Note: the PDK is modified. The flow below ran on ASAP7 with modified .lib files, in which the cells' delays, pin capacitances and power were randomly rescaled. The results are therefore not those of the original ASAP7. The other PDK files (.lef, .gds, wire RC) are unchanged.

<file path="src/rtl/display_scan_ctrl_pkg.sv">
// Shared types and constants for the four-digit 7-segment scan controller.
package display_scan_ctrl_pkg;

    localparam int unsigned NUM_DIGITS = 4;
    localparam int unsigned NIB_W      = 4;
    localparam int unsigned DATA_W     = NUM_DIGITS * NIB_W;
    localparam int unsigned SEG_W      = 7;
    localparam int unsigned IDX_W      = 2;
    localparam int unsigned GCNT_W     = 4;

    localparam logic [SEG_W-1:0] BLANK_SEG = 7'h7F;

    typedef enum logic [1:0] {
        ST_OFF   = 2'd0,
        ST_SCAN  = 2'd1,
        ST_GUARD = 2'd2
    } scan_state_e;

    // One displayable value: four nibbles plus their decimal points.
    typedef struct packed {
        logic [NUM_DIGITS-1:0]            dp;
        logic [NUM_DIGITS-1:0][NIB_W-1:0] nib;
    } digit_buf_t;

    // Active-low {g..a} glyphs, entry 15 first: F E d C b A 9 8 7 6 5 4 3 2 1 0.
    localparam logic [15:0][SEG_W-1:0] GLYPH_TABLE = {
        7'h0E, 7'h06, 7'h21, 7'h46, 7'h03, 7'h08, 7'h10, 7'h00,
        7'h78, 7'h02, 7'h12, 7'h19, 7'h30, 7'h24, 7'h79, 7'h40
    };

endpackage

</file>
<file path="src/rtl/display_scan_ctrl_seg7_decoder.sv">
// Nibble to active-low 7-segment glyph, with forced blank.
module seg7_decoder
    import display_scan_ctrl_pkg::*;
(
    input  logic [NIB_W-1:0] nibble_i,
    input  logic             blank_i,
    output logic [SEG_W-1:0] seg_o
);

    assign seg_o = blank_i ? BLANK_SEG : GLYPH_TABLE[nibble_i];

endmodule

</file>
<file path="src/rtl/display_scan_ctrl.sv">
// Four-digit multiplexed display scanner: guard dead-time between digits,
// double-buffered value load committed at frame start, leading-zero blanking.
module display_scan_ctrl
    import display_scan_ctrl_pkg::*;
#(
    parameter int unsigned GUARD_CYC = 4
) (
    input  logic                  i_Clk,
    input  logic                  i_Reset,
    input  logic                  i_Tick,
    input  logic                  i_En,
    input  logic                  i_Load,
    input  logic [DATA_W-1:0]     i_Data,
    input  logic [NUM_DIGITS-1:0] i_Dp,
    input  logic                  i_Lz,
    output logic [NUM_DIGITS-1:0] o_Anodo,
    output logic [SEG_W-1:0]      o_Seg,
    output logic                  o_Dp,
    output logic                  o_Pend,
    output logic                  o_Frame
);

    scan_state_e           state_q, state_d;
    logic [IDX_W-1:0]      idx_q, idx_d;
    logic [GCNT_W-1:0]     gcnt_q, gcnt_d;
    digit_buf_t            disp_q, disp_d;
    digit_buf_t            pend_q, pend_d;
    logic                  pend_vld_q, pend_vld_d;
    logic [NUM_DIGITS-1:0] anode_q, anode_d;
    logic [SEG_W-1:0]      seg_q, seg_d;
    logic                  dp_q, dp_d;
    logic                  frame_arm_q, frame_arm_d;
    logic                  frame_q, frame_d;

    logic                  commit_c;
    logic                  lz_run_c;
    logic [NUM_DIGITS-1:0] lz_blank_c;
    logic [SEG_W-1:0]      dec_seg_c;

    // Scan sequencing; commit_c marks the clock that (re)enters digit 0.
    always_comb begin
        state_d  = state_q;
        idx_d    = idx_q;
        gcnt_d   = gcnt_q;
        commit_c = 1'b0;
        if (!i_En) begin
            state_d = ST_OFF;
            idx_d   = '0;
            gcnt_d  = '0;
        end else begin
            case (state_q)
                ST_OFF: begin
                    if (i_Tick) begin
                        state_d  = ST_SCAN;
                        idx_d    = '0;
                        commit_c = 1'b1;
                    end
                end
                ST_SCAN: begin
                    if (i_Tick) begin
                        state_d = ST_GUARD;
                        gcnt_d  = '0;
                    end
                end
                ST_GUARD: begin
                    if (gcnt_q == GCNT_W'(GUARD_CYC - 1)) begin
                        state_d  = ST_SCAN;
                        idx_d    = idx_q + IDX_W'(1);
                        commit_c = (idx_q == IDX_W'(NUM_DIGITS - 1));
                    end else begin
                        gcnt_d = gcnt_q + GCNT_W'(1);
                    end
                end
                default: state_d = ST_OFF;
            endcase
        end
    end

    // Pending/display buffers: commit takes the old pending value even when a
    // load lands on the same clock, so the new load simply stays pending.
    always_comb begin
        disp_d     = disp_q;
        pend_d     = pend_q;
        pend_vld_d = pend_vld_q;
        if (commit_c && pend_vld_q) begin
            disp_d     = pend_q;
            pend_vld_d = 1'b0;
        end
        if (i_Load) begin
            pend_d.dp  = i_Dp;
            pend_d.nib = i_Data;
            pend_vld_d = 1'b1;
        end
    end

    // A digit is blanked when it and every digit above it are zero.
    always_comb begin
        lz_blank_c = '0;
        lz_run_c   = i_Lz;
        for (int d = NUM_DIGITS - 1; d > 0; d--) begin
            lz_run_c      = lz_run_c & (disp_q.nib[d] == '0);
            lz_blank_c[d] = lz_run_c;
        end
    end

    seg7_decoder u_dec (
        .nibble_i (disp_q.nib[idx_q]),
        .blank_i  (lz_blank_c[idx_q]),
        .seg_o    (dec_seg_c)
    );

    // Output drive follows the registered state, so anodes lag state by one clock.
    always_comb begin
        anode_d     = '1;
        seg_d       = BLANK_SEG;
        dp_d        = 1'b1;
        frame_arm_d = commit_c;
        frame_d     = frame_arm_q;
        if (state_q == ST_SCAN) begin
            anode_d = ~(NUM_DIGITS'(1) << idx_q);
            seg_d   = dec_seg_c;
            dp_d    = ~disp_q.dp[idx_q];
        end
    end

    always_ff @(posedge i_Clk or negedge i_Reset) begin
        if (!i_Reset) begin
            state_q     <= ST_OFF;
            idx_q       <= '0;
            gcnt_q      <= '0;
            disp_q      <= '0;
            pend_q      <= '0;
            pend_vld_q  <= 1'b0;
            anode_q     <= '1;
            seg_q       <= BLANK_SEG;
            dp_q        <= 1'b1;
            frame_arm_q <= 1'b0;
            frame_q     <= 1'b0;
        end else begin
            state_q     <= state_d;
            idx_q       <= idx_d;
            gcnt_q      <= gcnt_d;
            disp_q      <= disp_d;
            pend_q      <= pend_d;
            pend_vld_q  <= pend_vld_d;
            anode_q     <= anode_d;
            seg_q       <= seg_d;
            dp_q        <= dp_d;
            frame_arm_q <= frame_arm_d;
            frame_q     <= frame_d;
        end
    end

    assign o_Anodo = anode_q;
    assign o_Seg   = seg_q;
    assign o_Dp    = dp_q;
    assign o_Pend  = pend_vld_q;
    assign o_Frame = frame_q;

endmodule

</file>
<file path="config.mk">
export PLATFORM = asap7
export DESIGN_NAME = display_scan_ctrl
export DESIGN_NICKNAME = d
export VERILOG_FILES = /design/src/rtl/display_scan_ctrl_pkg.sv /design/src/rtl/display_scan_ctrl_seg7_decoder.sv /design/src/rtl/display_scan_ctrl.sv
export SDC_FILE = /design/constraint.sdc
export NUM_CORES = 1
export LEC_CHECK = 0
export ABC_AREA = 1
export CAP_MARGIN = 40
export CORE_ASPECT_RATIO = 1.1
export CORE_MARGIN = 1
export CORE_UTILIZATION = 35
export CORNER = TC
export DETAILED_ROUTE_END_ITERATION = 7
export DONT_BUFFER_PORTS = 1
export PLACE_DENSITY = 0.52
export SLEW_MARGIN = 40
export SYNTH_ARGS = -nofsm -noshare
export SYNTH_HDL_FRONTEND = slang
export SYNTH_HIERARCHICAL = 1
export SYNTH_MINIMUM_KEEP_SIZE = 0
export SYNTH_SLANG_ARGS = --single-unit
export TC_NLDM_LIB_FILES = /design/modified/asap7sc7p5t_AO_RVT_TT_nldm_211120.lib /design/modified/asap7sc7p5t_INVBUF_RVT_TT_nldm_220122.lib /design/modified/asap7sc7p5t_OA_RVT_TT_nldm_211120.lib /design/modified/asap7sc7p5t_SIMPLE_RVT_TT_nldm_211120.lib /design/modified/asap7sc7p5t_SEQ_RVT_TT_nldm_220123.lib
export TNS_END_PERCENT = 5
</file>
<file path="constraint.sdc">
# times in ps, capacitances in fF
create_clock -name i_Clk -period 600 [get_ports i_Clk]
set_input_delay 30 -clock i_Clk [delete_from_list [all_inputs] [get_ports i_Clk]]
set_output_delay 30 -clock i_Clk [all_outputs]
set_load 2 [all_outputs]
</file>
<file path="asap7_excerpts/config.mk">
# Excerpt of asap7/config.mk
# The design's config.mk overrides what is set with ?=.
export DONT_USE_CELLS          = *x1p*_ASAP7* *xp*_ASAP7*
export DONT_USE_CELLS          += SDF* ICG*
export MIN_ROUTING_LAYER       ?= M2
export MIN_CLK_ROUTING_LAYER   ?= M4
export MAX_ROUTING_LAYER       ?= M7
</file>
<file path="asap7_excerpts/tech.lef">
# Excerpt of asap7/lef/asap7_tech_1x_201209.lef
LAYER M1
  TYPE ROUTING ;
  DIRECTION VERTICAL ;
  PITCH 0.036 ;
  WIDTH 0.018 ;
END M1
LAYER M2
  TYPE ROUTING ;
  DIRECTION HORIZONTAL ;
  WIDTH 0.018 ;
  PITCH 0.045 0.036 ;
END M2
LAYER M3
  TYPE ROUTING ;
  DIRECTION VERTICAL ;
  PITCH 0.036 ;
  WIDTH 0.018 ;
END M3
LAYER M4
  TYPE ROUTING ;
  DIRECTION HORIZONTAL ;
  PITCH 0.048 ;
  WIDTH 0.024 ;
END M4
LAYER M5
  TYPE ROUTING ;
  DIRECTION VERTICAL ;
  PITCH 0.048 ;
  WIDTH 0.024 ;
END M5
LAYER M6
  TYPE ROUTING ;
  DIRECTION HORIZONTAL ;
  PITCH 0.064 ;
  WIDTH 0.032 ;
END M6
LAYER M7
  TYPE ROUTING ;
  DIRECTION VERTICAL ;
  PITCH 0.064 ;
  WIDTH 0.032 ;
  TYPE ROUTING ;
  DIRECTION VERTICAL ;
END M7
# Excerpt of asap7/lef/asap7sc7p5t_28_R_1x_220121a.lef
SITE asap7sc7p5t
  CLASS CORE ;
  SIZE 0.054 BY 0.270 ;
END asap7sc7p5t
</file>
<file path="asap7_excerpts/setRC.tcl">
# Excerpt of asap7/setRC.tcl
# Resistance in kohm and capacitance in fF, per um of wire. Final timing uses extracted values instead.
set_layer_rc -layer M2 -resistance 4.62311E-02 -capacitance 1.84542E-01
set_layer_rc -layer M3 -resistance 3.63251E-02 -capacitance 1.53955E-01
set_layer_rc -layer M4 -resistance 2.03083E-02 -capacitance 1.89434E-01
set_layer_rc -layer M5 -resistance 1.93005E-02 -capacitance 1.71593E-01
set_layer_rc -layer M6 -resistance 1.18619E-02 -capacitance 1.76146E-01
set_layer_rc -layer M7 -resistance 1.25311E-02 -capacitance 1.47030E-01
set_wire_rc -signal -resistance 3.23151E-02 -capacitance 1.73323E-01
set_wire_rc -clock -resistance 5.13971E-02 -capacitance 1.44549E-01
</file>
<file path="asap7_excerpts/modified/cells.lib">
/* Modified .lib (not the original ASAP7 values) */
/* An excerpt, not the whole library; the values are the modified ones that the flow read. It holds,
   for a selection of cell families, the type with the most total area after synthesis. It also
   covers part of the worst setup path after layout. Delay tables are given for some arcs of that
   path, cut to the rows and columns near its slews and loads. Where several tables fit an arc's
   edges, the slowest sets its delay; tables that set no delay on this path are left out. Further
   tables are examples, with their first few index points only. Units and nominal conditions, the
   same in each file, are given once. Everything else is left out. */
/* /design/modified/asap7sc7p5t_AO_RVT_TT_nldm_211120.lib (modified) */
library (asap7sc7p5t_AO_RVT_TT_nldm_211120) {
  delay_model : table_lookup;
  capacitive_load_unit (1,ff);
  leakage_power_unit : "1pW";
  time_unit : "1ps";
  voltage_unit : "1V";
  nom_voltage : 0.7;
  lu_table_template (delay_template_7x7_x1) {
    variable_1 : input_net_transition;
    variable_2 : total_output_net_capacitance;
  }
  power_lut_template (power_template_7x7_x1) {
    variable_1 : input_transition_time;
    variable_2 : total_output_net_capacitance;
  }
  cell (AOI21x1_ASAP7_75t_R) {
    area : 0.11664;
    leakage_power () {
      value : 214.561;
    }
    pin (Y) {
      direction : output;
      function : "(!A1 * !B) + (!A2 * !B)";
      max_capacitance : 23.04;
      internal_power () {
        related_pin : "B";
        when : "(!A1 * !A2)";
        rise_power (power_template_7x7_x1) {
          index_1 ("5, 10, 20");
          index_2 ("0.36, 0.72");
          values ( \
            "0.459119, 0.466263", \
            "0.448721, 0.457606", \
            "0.448247, 0.448136" \
          );
        }
      }
    }
    pin (A1) {
      direction : input;
      capacitance : 0.956767;
      rise_capacitance : 0.944994;
      fall_capacitance : 0.956767;
    }
    pin (A2) {
      direction : input;
      capacitance : 0.828429;
      rise_capacitance : 0.828429;
      fall_capacitance : 0.82772;
    }
    pin (B) {
      direction : input;
      capacitance : 0.975558;
      rise_capacitance : 0.975558;
      fall_capacitance : 0.973864;
    }
  }
  cell (AOI22x1_ASAP7_75t_R) {
    area : 0.1458;
    pin (Y) {
      direction : output;
      function : "(!A1 * !B1) + (!A1 * !B2) + (!A2 * !B1) + (!A2 * !B2)";
      max_capacitance : 46.08;
      timing () {
        related_pin : "A1";
        timing_sense : negative_unate;
        timing_type : combinational;
        when : "(A2 * !B1 * B2)";
        cell_fall (delay_template_7x7_x1) {
          index_1 ("10, 20, 40");
          index_2 ("0.72, 1.44");
          values ( \
            "7.18991, 8.90986", \
            "8.59433, 10.5733", \
            "10.7296, 13.1123" \
          );
        }
      }
    }
    pin (A1) {
      direction : input;
      capacitance : 0.921275;
      rise_capacitance : 0.921275;
      fall_capacitance : 0.906173;
    }
    pin (A2) {
      direction : input;
      capacitance : 1.0367;
      rise_capacitance : 1.03665;
      fall_capacitance : 1.0367;
    }
    pin (B1) {
      direction : input;
      capacitance : 0.840611;
      rise_capacitance : 0.840611;
      fall_capacitance : 0.8398;
    }
    pin (B2) {
      direction : input;
      capacitance : 0.964361;
      rise_capacitance : 0.952312;
      fall_capacitance : 0.964361;
    }
  }
}
/* /design/modified/asap7sc7p5t_INVBUF_RVT_TT_nldm_220122.lib (modified) */
library (asap7sc7p5t_INVBUF_RVT_TT_nldm_211120) {
  lu_table_template (delay_template_7x7_x1) {
    variable_1 : input_net_transition;
    variable_2 : total_output_net_capacitance;
  }
  cell (BUFx12f_ASAP7_75t_R) {
    area : 0.26244;
    leakage_power () {
      value : 1252.37;
    }
    pin (Y) {
      direction : output;
      function : "A";
      max_capacitance : 368.64;
      timing () {
        related_pin : "A";
        timing_sense : positive_unate;
        timing_type : combinational;
        cell_rise (delay_template_7x7_x1) {
          index_1 ("5, 10");
          index_2 ("5.76, 11.52");
          values ( \
            "20.3495, 23.8188", \
            "22.7277, 26.193" \
          );
        }
      }
    }
    pin (A) {
      direction : input;
      capacitance : 1.80402;
      rise_capacitance : 1.80402;
      fall_capacitance : 1.80289;
    }
  }
  cell (INVx1_ASAP7_75t_R) {
    area : 0.04374;
    leakage_power () {
      value : 59.8558;
    }
    pin (Y) {
      direction : output;
      function : "!A";
      max_capacitance : 46.08;
      timing () {
        related_pin : "A";
        timing_sense : negative_unate;
        timing_type : combinational;
        cell_fall (delay_template_7x7_x1) {
          index_1 ("40, 80, 160");
          index_2 ("0.72, 1.44, 2.88, 5.76");
          values ( \
            "17.2497, 23.1694, 31.9582, 45.5637", \
            "22.5648, 30.8333, 43.1556, 61.2852", \
            "29.274, 40.6106, 57.6751, 82.8468" \
          );
        }
      }
    }
    pin (A) {
      direction : input;
      capacitance : 0.657124;
      rise_capacitance : 0.657124;
      fall_capacitance : 0.656826;
    }
  }
}
/* /design/modified/asap7sc7p5t_OA_RVT_TT_nldm_211120.lib (modified) */
library (asap7sc7p5t_OA_RVT_TT_nldm_211120) {
  lu_table_template (delay_template_7x7_x1) {
    variable_1 : input_net_transition;
    variable_2 : total_output_net_capacitance;
  }
  cell (OAI21x1_ASAP7_75t_R) {
    area : 0.11664;
    leakage_power () {
      value : 215.731;
    }
    pin (Y) {
      direction : output;
      function : "(!A1 * !A2) + (!B)";
      max_capacitance : 46.08;
      timing () {
        related_pin : "A1";
        timing_sense : negative_unate;
        timing_type : combinational;
        cell_rise (delay_template_7x7_x1) {
          index_1 ("5, 10, 20");
          index_2 ("0.72, 1.44, 2.88");
          values ( \
            "10.0217, 12.786, 18.2721", \
            "11.4931, 14.2852, 19.8059", \
            "14.5453, 17.4823, 23.0223" \
          );
        }
      }
    }
    pin (A1) {
      direction : input;
      capacitance : 1.1569;
      rise_capacitance : 1.1569;
      fall_capacitance : 1.14093;
    }
    pin (A2) {
      direction : input;
      capacitance : 0.990597;
      rise_capacitance : 0.990597;
      fall_capacitance : 0.990519;
    }
    pin (B) {
      direction : input;
      capacitance : 1.30072;
      rise_capacitance : 1.29849;
      fall_capacitance : 1.30072;
    }
  }
}
/* /design/modified/asap7sc7p5t_SIMPLE_RVT_TT_nldm_211120.lib (modified) */
library (asap7sc7p5t_SIMPLE_RVT_TT_nldm_211120) {
  lu_table_template (delay_template_7x7_x1) {
    variable_1 : input_net_transition;
    variable_2 : total_output_net_capacitance;
  }
  power_lut_template (power_template_7x7_x1) {
    variable_1 : input_transition_time;
    variable_2 : total_output_net_capacitance;
  }
  cell (AND2x2_ASAP7_75t_R) {
    area : 0.08748;
    leakage_power () {
      value : 166.262;
    }
    pin (Y) {
      direction : output;
      function : "(A * B)";
      max_capacitance : 92.16;
      timing () {
        related_pin : "B";
        timing_sense : positive_unate;
        timing_type : combinational;
        cell_rise (delay_template_7x7_x1) {
          index_1 ("20, 40, 80");
          index_2 ("2.88, 5.76");
          values ( \
            "21.8584, 26.8268", \
            "25.953, 30.9786", \
            "31.3089, 36.3729" \
          );
        }
      }
    }
    pin (A) {
      direction : input;
      capacitance : 0.391494;
      rise_capacitance : 0.391494;
      fall_capacitance : 0.380783;
    }
    pin (B) {
      direction : input;
      capacitance : 0.426321;
      rise_capacitance : 0.42608;
      fall_capacitance : 0.426321;
    }
  }
  cell (NAND2x1_ASAP7_75t_R) {
    area : 0.08748;
    leakage_power () {
      value : 160.574;
    }
    pin (Y) {
      direction : output;
      function : "(!A) + (!B)";
      max_capacitance : 46.08;
      timing () {
        related_pin : "A";
        timing_sense : negative_unate;
        timing_type : combinational;
        cell_rise (delay_template_7x7_x1) {
          index_1 ("5, 10, 20");
          index_2 ("5.76, 11.52, 23.04");
          values ( \
            "42.8183, 74.7306, 138.434", \
            "45.3408, 77.3014, 140.868", \
            "50.4806, 82.4373, 145.956" \
          );
        }
      }
    }
    pin (A) {
      direction : input;
      capacitance : 0.732735;
      rise_capacitance : 0.732735;
      fall_capacitance : 0.705939;
    }
    pin (B) {
      direction : input;
      capacitance : 0.732845;
      rise_capacitance : 0.731744;
      fall_capacitance : 0.732845;
    }
  }
  cell (NOR2x1_ASAP7_75t_R) {
    area : 0.08748;
    leakage_power () {
      value : 145.251;
    }
    pin (Y) {
      direction : output;
      function : "(!A * !B)";
      max_capacitance : 46.08;
      timing () {
        related_pin : "A";
        timing_sense : negative_unate;
        timing_type : combinational;
        cell_fall (delay_template_7x7_x1) {
          index_1 ("20, 40");
          index_2 ("0.72, 1.44");
          values ( \
            "17.3495, 20.862", \
            "22.9987, 27.9272" \
          );
        }
      }
      internal_power () {
        related_pin : "B";
        rise_power (power_template_7x7_x1) {
          index_1 ("5, 10, 20");
          index_2 ("0.72, 1.44");
          values ( \
            "0.314752, 0.32092", \
            "0.304773, 0.314265", \
            "0.297921, 0.302979" \
          );
        }
      }
    }
    pin (A) {
      direction : input;
      capacitance : 0.89121;
      rise_capacitance : 0.857731;
      fall_capacitance : 0.89121;
    }
    pin (B) {
      direction : input;
      capacitance : 0.90529;
      rise_capacitance : 0.90529;
      fall_capacitance : 0.903092;
    }
  }
  cell (OR2x2_ASAP7_75t_R) {
    area : 0.08748;
    leakage_power () {
      value : 289.859;
    }
    pin (Y) {
      direction : output;
      function : "(A) + (B)";
      max_capacitance : 92.16;
      timing () {
        related_pin : "A";
        timing_sense : positive_unate;
        timing_type : combinational;
        cell_rise (delay_template_7x7_x1) {
          index_1 ("5, 10");
          index_2 ("1.44, 2.88");
          values ( \
            "25.4185, 30.0534", \
            "27.8422, 32.499" \
          );
        }
      }
    }
    pin (A) {
      direction : input;
      capacitance : 0.410441;
      rise_capacitance : 0.401321;
      fall_capacitance : 0.410441;
    }
    pin (B) {
      direction : input;
      capacitance : 0.421819;
      rise_capacitance : 0.421819;
      fall_capacitance : 0.420843;
    }
  }
  cell (TIEHIx1_ASAP7_75t_R) {
    area : 0.04374;
    leakage_power () {
      value : 0.929443;
    }
    pin (H) {
      direction : output;
      function : "1";
    }
  }
  cell (XOR2x2_ASAP7_75t_R) {
    area : 0.16038;
    leakage_power () {
      value : 538.414;
    }
    pin (Y) {
      direction : output;
      function : "(A * !B) + (!A * B)";
      max_capacitance : 92.16;
      timing () {
        related_pin : "A";
        timing_sense : positive_unate;
        timing_type : combinational;
        when : "!B";
        cell_rise (delay_template_7x7_x1) {
          index_1 ("5, 10, 20");
          index_2 ("1.44, 2.88, 5.76");
          values ( \
            "30.9084, 36.1503, 45.1341", \
            "32.527, 37.7654, 46.749", \
            "35.5282, 40.7422, 49.6945" \
          );
        }
      }
    }
    pin (A) {
      direction : input;
      capacitance : 0.884004;
      rise_capacitance : 0.805581;
      fall_capacitance : 0.884004;
    }
    pin (B) {
      direction : input;
      capacitance : 0.93315;
      rise_capacitance : 0.93315;
      fall_capacitance : 0.925764;
    }
  }
}
/* /design/modified/asap7sc7p5t_SEQ_RVT_TT_nldm_220123.lib (modified) */
library (asap7sc7p5t_SEQ_RVT_TT_nldm_220123) {
  lu_table_template (delay_template_7x7) {
    variable_1 : input_net_transition;
    variable_2 : total_output_net_capacitance;
  }
  power_lut_template (passive_power_template_7x1) {
    variable_1 : input_transition_time;
  }
  cell (DFFASRHQNx1_ASAP7_75t_R) {
    area : 0.37908;
    leakage_power () {
      value : 297.212;
    }
    pin (QN) {
      direction : output;
      function : "IQN";
      max_capacitance : 46.08;
      timing () {
        related_pin : "CLK";
        timing_sense : non_unate;
        timing_type : rising_edge;
        cell_fall (delay_template_7x7) {
          index_1 ("10, 20, 40");
          index_2 ("2.88, 5.76, 11.52");
          values ( \
            "73.7716, 88.1407, 111.274", \
            "77.3676, 91.7393, 114.874", \
            "83.4321, 97.8081, 120.959" \
          );
        }
      }
    }
    pin (CLK) {
      direction : input;
      capacitance : 0.384206;
      rise_capacitance : 0.384206;
      fall_capacitance : 0.38271;
      internal_power () {
        when : "(!D * !RESETN * !SETN * !QN)";
        rise_power (passive_power_template_7x1) {
          index_1 ("5, 10, 20");
          values ( \
            "0.38183, 0.377674, 0.370696" \
          );
        }
      }
    }
    pin (D) {
      direction : input;
      capacitance : 0.466194;
      rise_capacitance : 0.466194;
      fall_capacitance : 0.463767;
    }
    pin (RESETN) {
      direction : input;
      capacitance : 0.614026;
      rise_capacitance : 0.614026;
      fall_capacitance : 0.611979;
    }
    pin (SETN) {
      direction : input;
      capacitance : 0.895944;
      rise_capacitance : 0.894109;
      fall_capacitance : 0.895944;
    }
    ff (IQN,IQNN) {
      clear : "!SETN";
      clocked_on : "CLK";
      next_state : "!D";
      preset : "!RESETN";
    }
  }
}
</file>
# results with the modified .lib
# Cells and area after synthesis, for the excerpt's cell types
# synth_cells_by_type
cell	n	total_area_um2
DFFASRHQNx1	63	23.882
AOI21x1	59	6.882
NOR2x1	30	2.624
INVx1	55	2.406
BUFx12f	6	1.575
OAI21x1	13	1.516
NAND2x1	12	1.050
AND2x2	11	0.962
AOI22x1	4	0.583
XOR2x2	1	0.160
OR2x2	1	0.087
TIEHIx1	1	0.044
other types (20)	85	8.529
all cells	341	50.301

# Cell delays on the worst setup path of the routed design
# With extracted wires. A load is pins plus wire; the timer also models wire resistance, so a delay can differ from the table's value at that load.
# layout_launch
kind	reg2reg
launch_clk_at_ps	80.3
# layout_arcs
cell	arc	edge_in_out	input_wire_delay_ps	input_transition_ps	fanout	load_cap_fF	arc_delay_ps	t_out_ps
DFFASRHQNx1	CLK to QN	rise to fall	0.0	25.7	4	3.62	82.7	163.0
INVx1	A to Y	fall to rise	0.3	47.1	5	3.75	43.9	207.1
AND2x2	B to Y	rise to rise	0.2	56.2	5	3.51	29.1	236.4
AOI22x1	A1 to Y	rise to fall	0.4	17.5	1	0.74	8.3	245.1
NAND2x1	A to Y	fall to rise	0.1	14.3	11	10.01	70.6	315.7
INVx1	A to Y	rise to fall	0.6	137.6	3	2.45	48.8	365.2
AOI21x1	A1 to Y	fall to rise	0.1	59.0	3	3.33	25.4	390.7
AOI21x1	A2 to Y	rise to fall	0.4	33.1	1	1.46	12.3	403.4
NAND2x2	A to Y	fall to rise	0.1	15.1	1	0.88	17.7	421.3
NOR2x1	A to Y	rise to fall	0.0	20.2	1	0.70	17.3	438.6
INVx1	A to Y	fall to rise	0.1	25.2	1	0.53	15.0	453.7
# layout_capture
arrival_time_ps	453.7
required_ps	660.9
path_slack_ps	207.2

# results with the modified .lib
==> metrics.md <==
| Metric | Value |
|---|---|
| Hold Slack | `5.193 ps` |
| Starting DRT DRC Count | `72` |
| WL M3 | `432 um` |
| Async S/R FF share, synth | `1.000` |
| Placed Area | `52.85 um2` |
| Worst vdd ir | `0.001388 V` |
| TritonCTS clock tree | `done` |
| Setup TNS | `0 ps` |
| DR pass1 iterations | `4` |
| Reg-to-Reg End | `o_Seg[1]` |
| Routed WL | `867 um` |
| Setup Fix Bufs, Post-CTS | `0` |
| Mean Syn Cell Area | `0.1475 um2` |
| Core Region | `141.5 um2` |
| Post-synth top area share | `0.4748` |
| Synth Instances | `341` |
| Filler cell count | `722` |
| Row cnt | `46` |
| Slew headroom | `0.5355` |
| First-pass GRT wire length | `1451 um` |
| Hold Crit Class | `in2reg` |
| TritonCTS buffer count | `9` |
| RSZ-0062 raised after global routing | `false` |
| Crit Path Category | `reg2reg` |
| GPL Wtd Cong | `0.5327` |
| Buffers on Ports | `0` |
| Via count | `3,137` |
| Fmax | `2.546 GHz` |
| Final period util | `0.6546` |
| Synth area leader | `DFFASRHQNx1` |
| Pin count of the biggest net entering global routing | `57` |
| Post-route DRC violation count | `0` |
| CP endpoint | `o_Seg[1]` |
| Design Area, Final | `59.87 um2` |
| Num ports | `40` |
| Die X | `13.43 um` |
| Number of nets in the layout | `493` |
| CTS Sinks | `63` |
| Seq/Total Area, Yosys | `0.4748` |
| Avg WL per Cell | `1.540 um` |
| Tot Pwr | `476.7 uW` |
| # H-tree levels | `3` |
| Yosys cell types | `32` |
| Antenna-violating nets left | `0` |
| Die ar. | `195.7 um2` |
| Crit path capture type | `flip-flop` |
| Final Hold Fails | `0` |
| Slew Viols, Final | `0` |
| R2R Path Start | `idx_q[1]` |
| Setup crit start kind | `flip-flop` |
| Status | `finished, final reports clean` |
| CTS clk-pin slew, worst paths | `26 ps` |
| CTS root buf | `BUFx4` |
| Pleak | `0.05055 uW` |
| Layout area overhead | `19.01%` |
| Data required, critical path | `661 ps` |
| GRT Total Usage | `0.05815` |
| Endpoints failing setup | `0` |
| Total gr overflow | `0` |
| CP max FO | `11` |
| Max clock buf depth | `2` |
| Crit path arrival time | `454 ps` |
| Synth Flop Type | `DFFASRHQNx1` |
| Pwr Density | `7962 mW/mm2` |
| R2r setup slk | `207 ps` |
| Final HPWL DP | `591.1 um` |
| M2 WL | `361 um` |
| Mapped Area | `50.30 um2` |
| Largest cells by area after synthesis | `DFFASRHQNx1, AOI21x1, AO21x1` |
| Most common library cells after synthesis | `DFFASRHQNx1, AOI21x1, INVx1` |
| M4 routed WL | `52 um` |
| Max_cap viols | `0` |
| Worst-Margin Slew | `148.7 ps` |
| Initial Utilization | `0.3555` |
| Antenna cells | `0` |
| Syn. warnings | `33` |
| Path depth of the worst reg2reg path | `10` |
| Clk Latency, worst-skew pair | `81 ps` |
| #FFs+latches synth | `63` |
| Vias in the first global route | `3,123` |
| Worst Setup SP | `idx_q[1]` |
| Final Critical Period | `392.8 ps` |
| Setup Skew | `4.949 ps` |
| Top-count cell post-synth | `DFFASRHQNx1` |
| Die H | `14.57 um` |
| Layout cell share with drive strength beyond 1 | `0.2548` |
| Drt via density | `5.572` |
-- sequential cells by signal, indices dropped and copies added (netlist names), 2 cells and up --
signal   count
disp_q      20
pend_q      20
o_Seg        7
gcnt_q       4
o_Anodo      4
idx_q        2
state_q      2
-- per-stage QoR --
step	util	worst slack (ps)	std cells
after global placement	0.3735	219.4	476
after floorplan	-	247.5	403
after detailed placement	0.3735	210.2	476
after CTS	0.4229	208.5	563
final	0.4230	207.2	563
after global routing	0.4230	193.3	563
-- how the worst min path moves through the flow --
stage	cells past startpoint	end	start
2_1_floorplan	0	o_Anodo[0]	i_Reset
3_3_place_gp	0	o_Seg[6]	i_Reset
3_5_place_dp	0	o_Seg[5]	i_Reset
4_1_cts	5	o_Seg[3]	i_Lz
5_1_grt	5	o_Seg[3]	i_Lz
6_report	5	o_Seg[3]	i_Lz
-- power breakdown --
part           switching, uW  internal [uW]
Sequential              12.8            196
Clock                   38.6           45.1
Combinational           93.2           90.8
-- what timing repair did --
action	CTS	global route
setup endpoints to repair	0	0
hold endpoints to repair	93	0
hold buffers	72	0
-- placed cells by master, fill, tap and decap left out, drive strengths merged, types with 7 or more instances in the layout --
cell / n
AND2: 14
AND3: 7
AO21: 37
AOI21: 59
BUF: 85
DFFASRHQN: 63
INV: 67
NAND2: 14
NOR2: 33
OAI21: 13
TIEHI: 63
-- critical path: stages (launching register included) --
cell	delay, ps
DFFASRHQNx1	83
INVx1	44
AND2x2	29
AOI22x1	8
NAND2x1	71
INVx1	49
AOI21x1	25
AOI21x1	12
NAND2x2	18
NOR2x1	17
INVx1	15
-- kinds of logic after synthesis --
| kind of cell | share of synthesized area |
|---|---|
| AO/OA/AOI/OAI | 0.2684 |
| XOR/XNOR | 0.003188 |
| buffers and inverters | 0.1212 |
| flip-flops | 0.4748 |
| other | 0.0008696 |
| AND/OR/NAND/NOR | 0.1316 |
-- per-layer routing --
metal,global-route usage,vias to the layer above,part of all wire
M7,0,-,0
M6,0,0,0
M5,0.02149,0,0.023
M4,0.01920,19,0.060
M3,0.1157,109,0.50
M2,0.1283,1734,0.42
M1,-,1275,-
-- area by class of cell --
class | count | area, um2 | area share
clock buffer | 12 | 1.385 | 0.02314
multi-input combinational | 193 | 20.28 | 0.3388
tap | 92 | 2.683 | 0.04481
timing repair buffer | 73 | 5.526 | 0.09230
inverter | 64 | 3.164 | 0.05285
clock inverter | 3 | 0.1895 | 0.003166
tie | 63 | 2.756 | 0.04603
sequential | 63 | 23.88 | 0.3989
No activity file was read; power rests on OpenSTA's default activity.
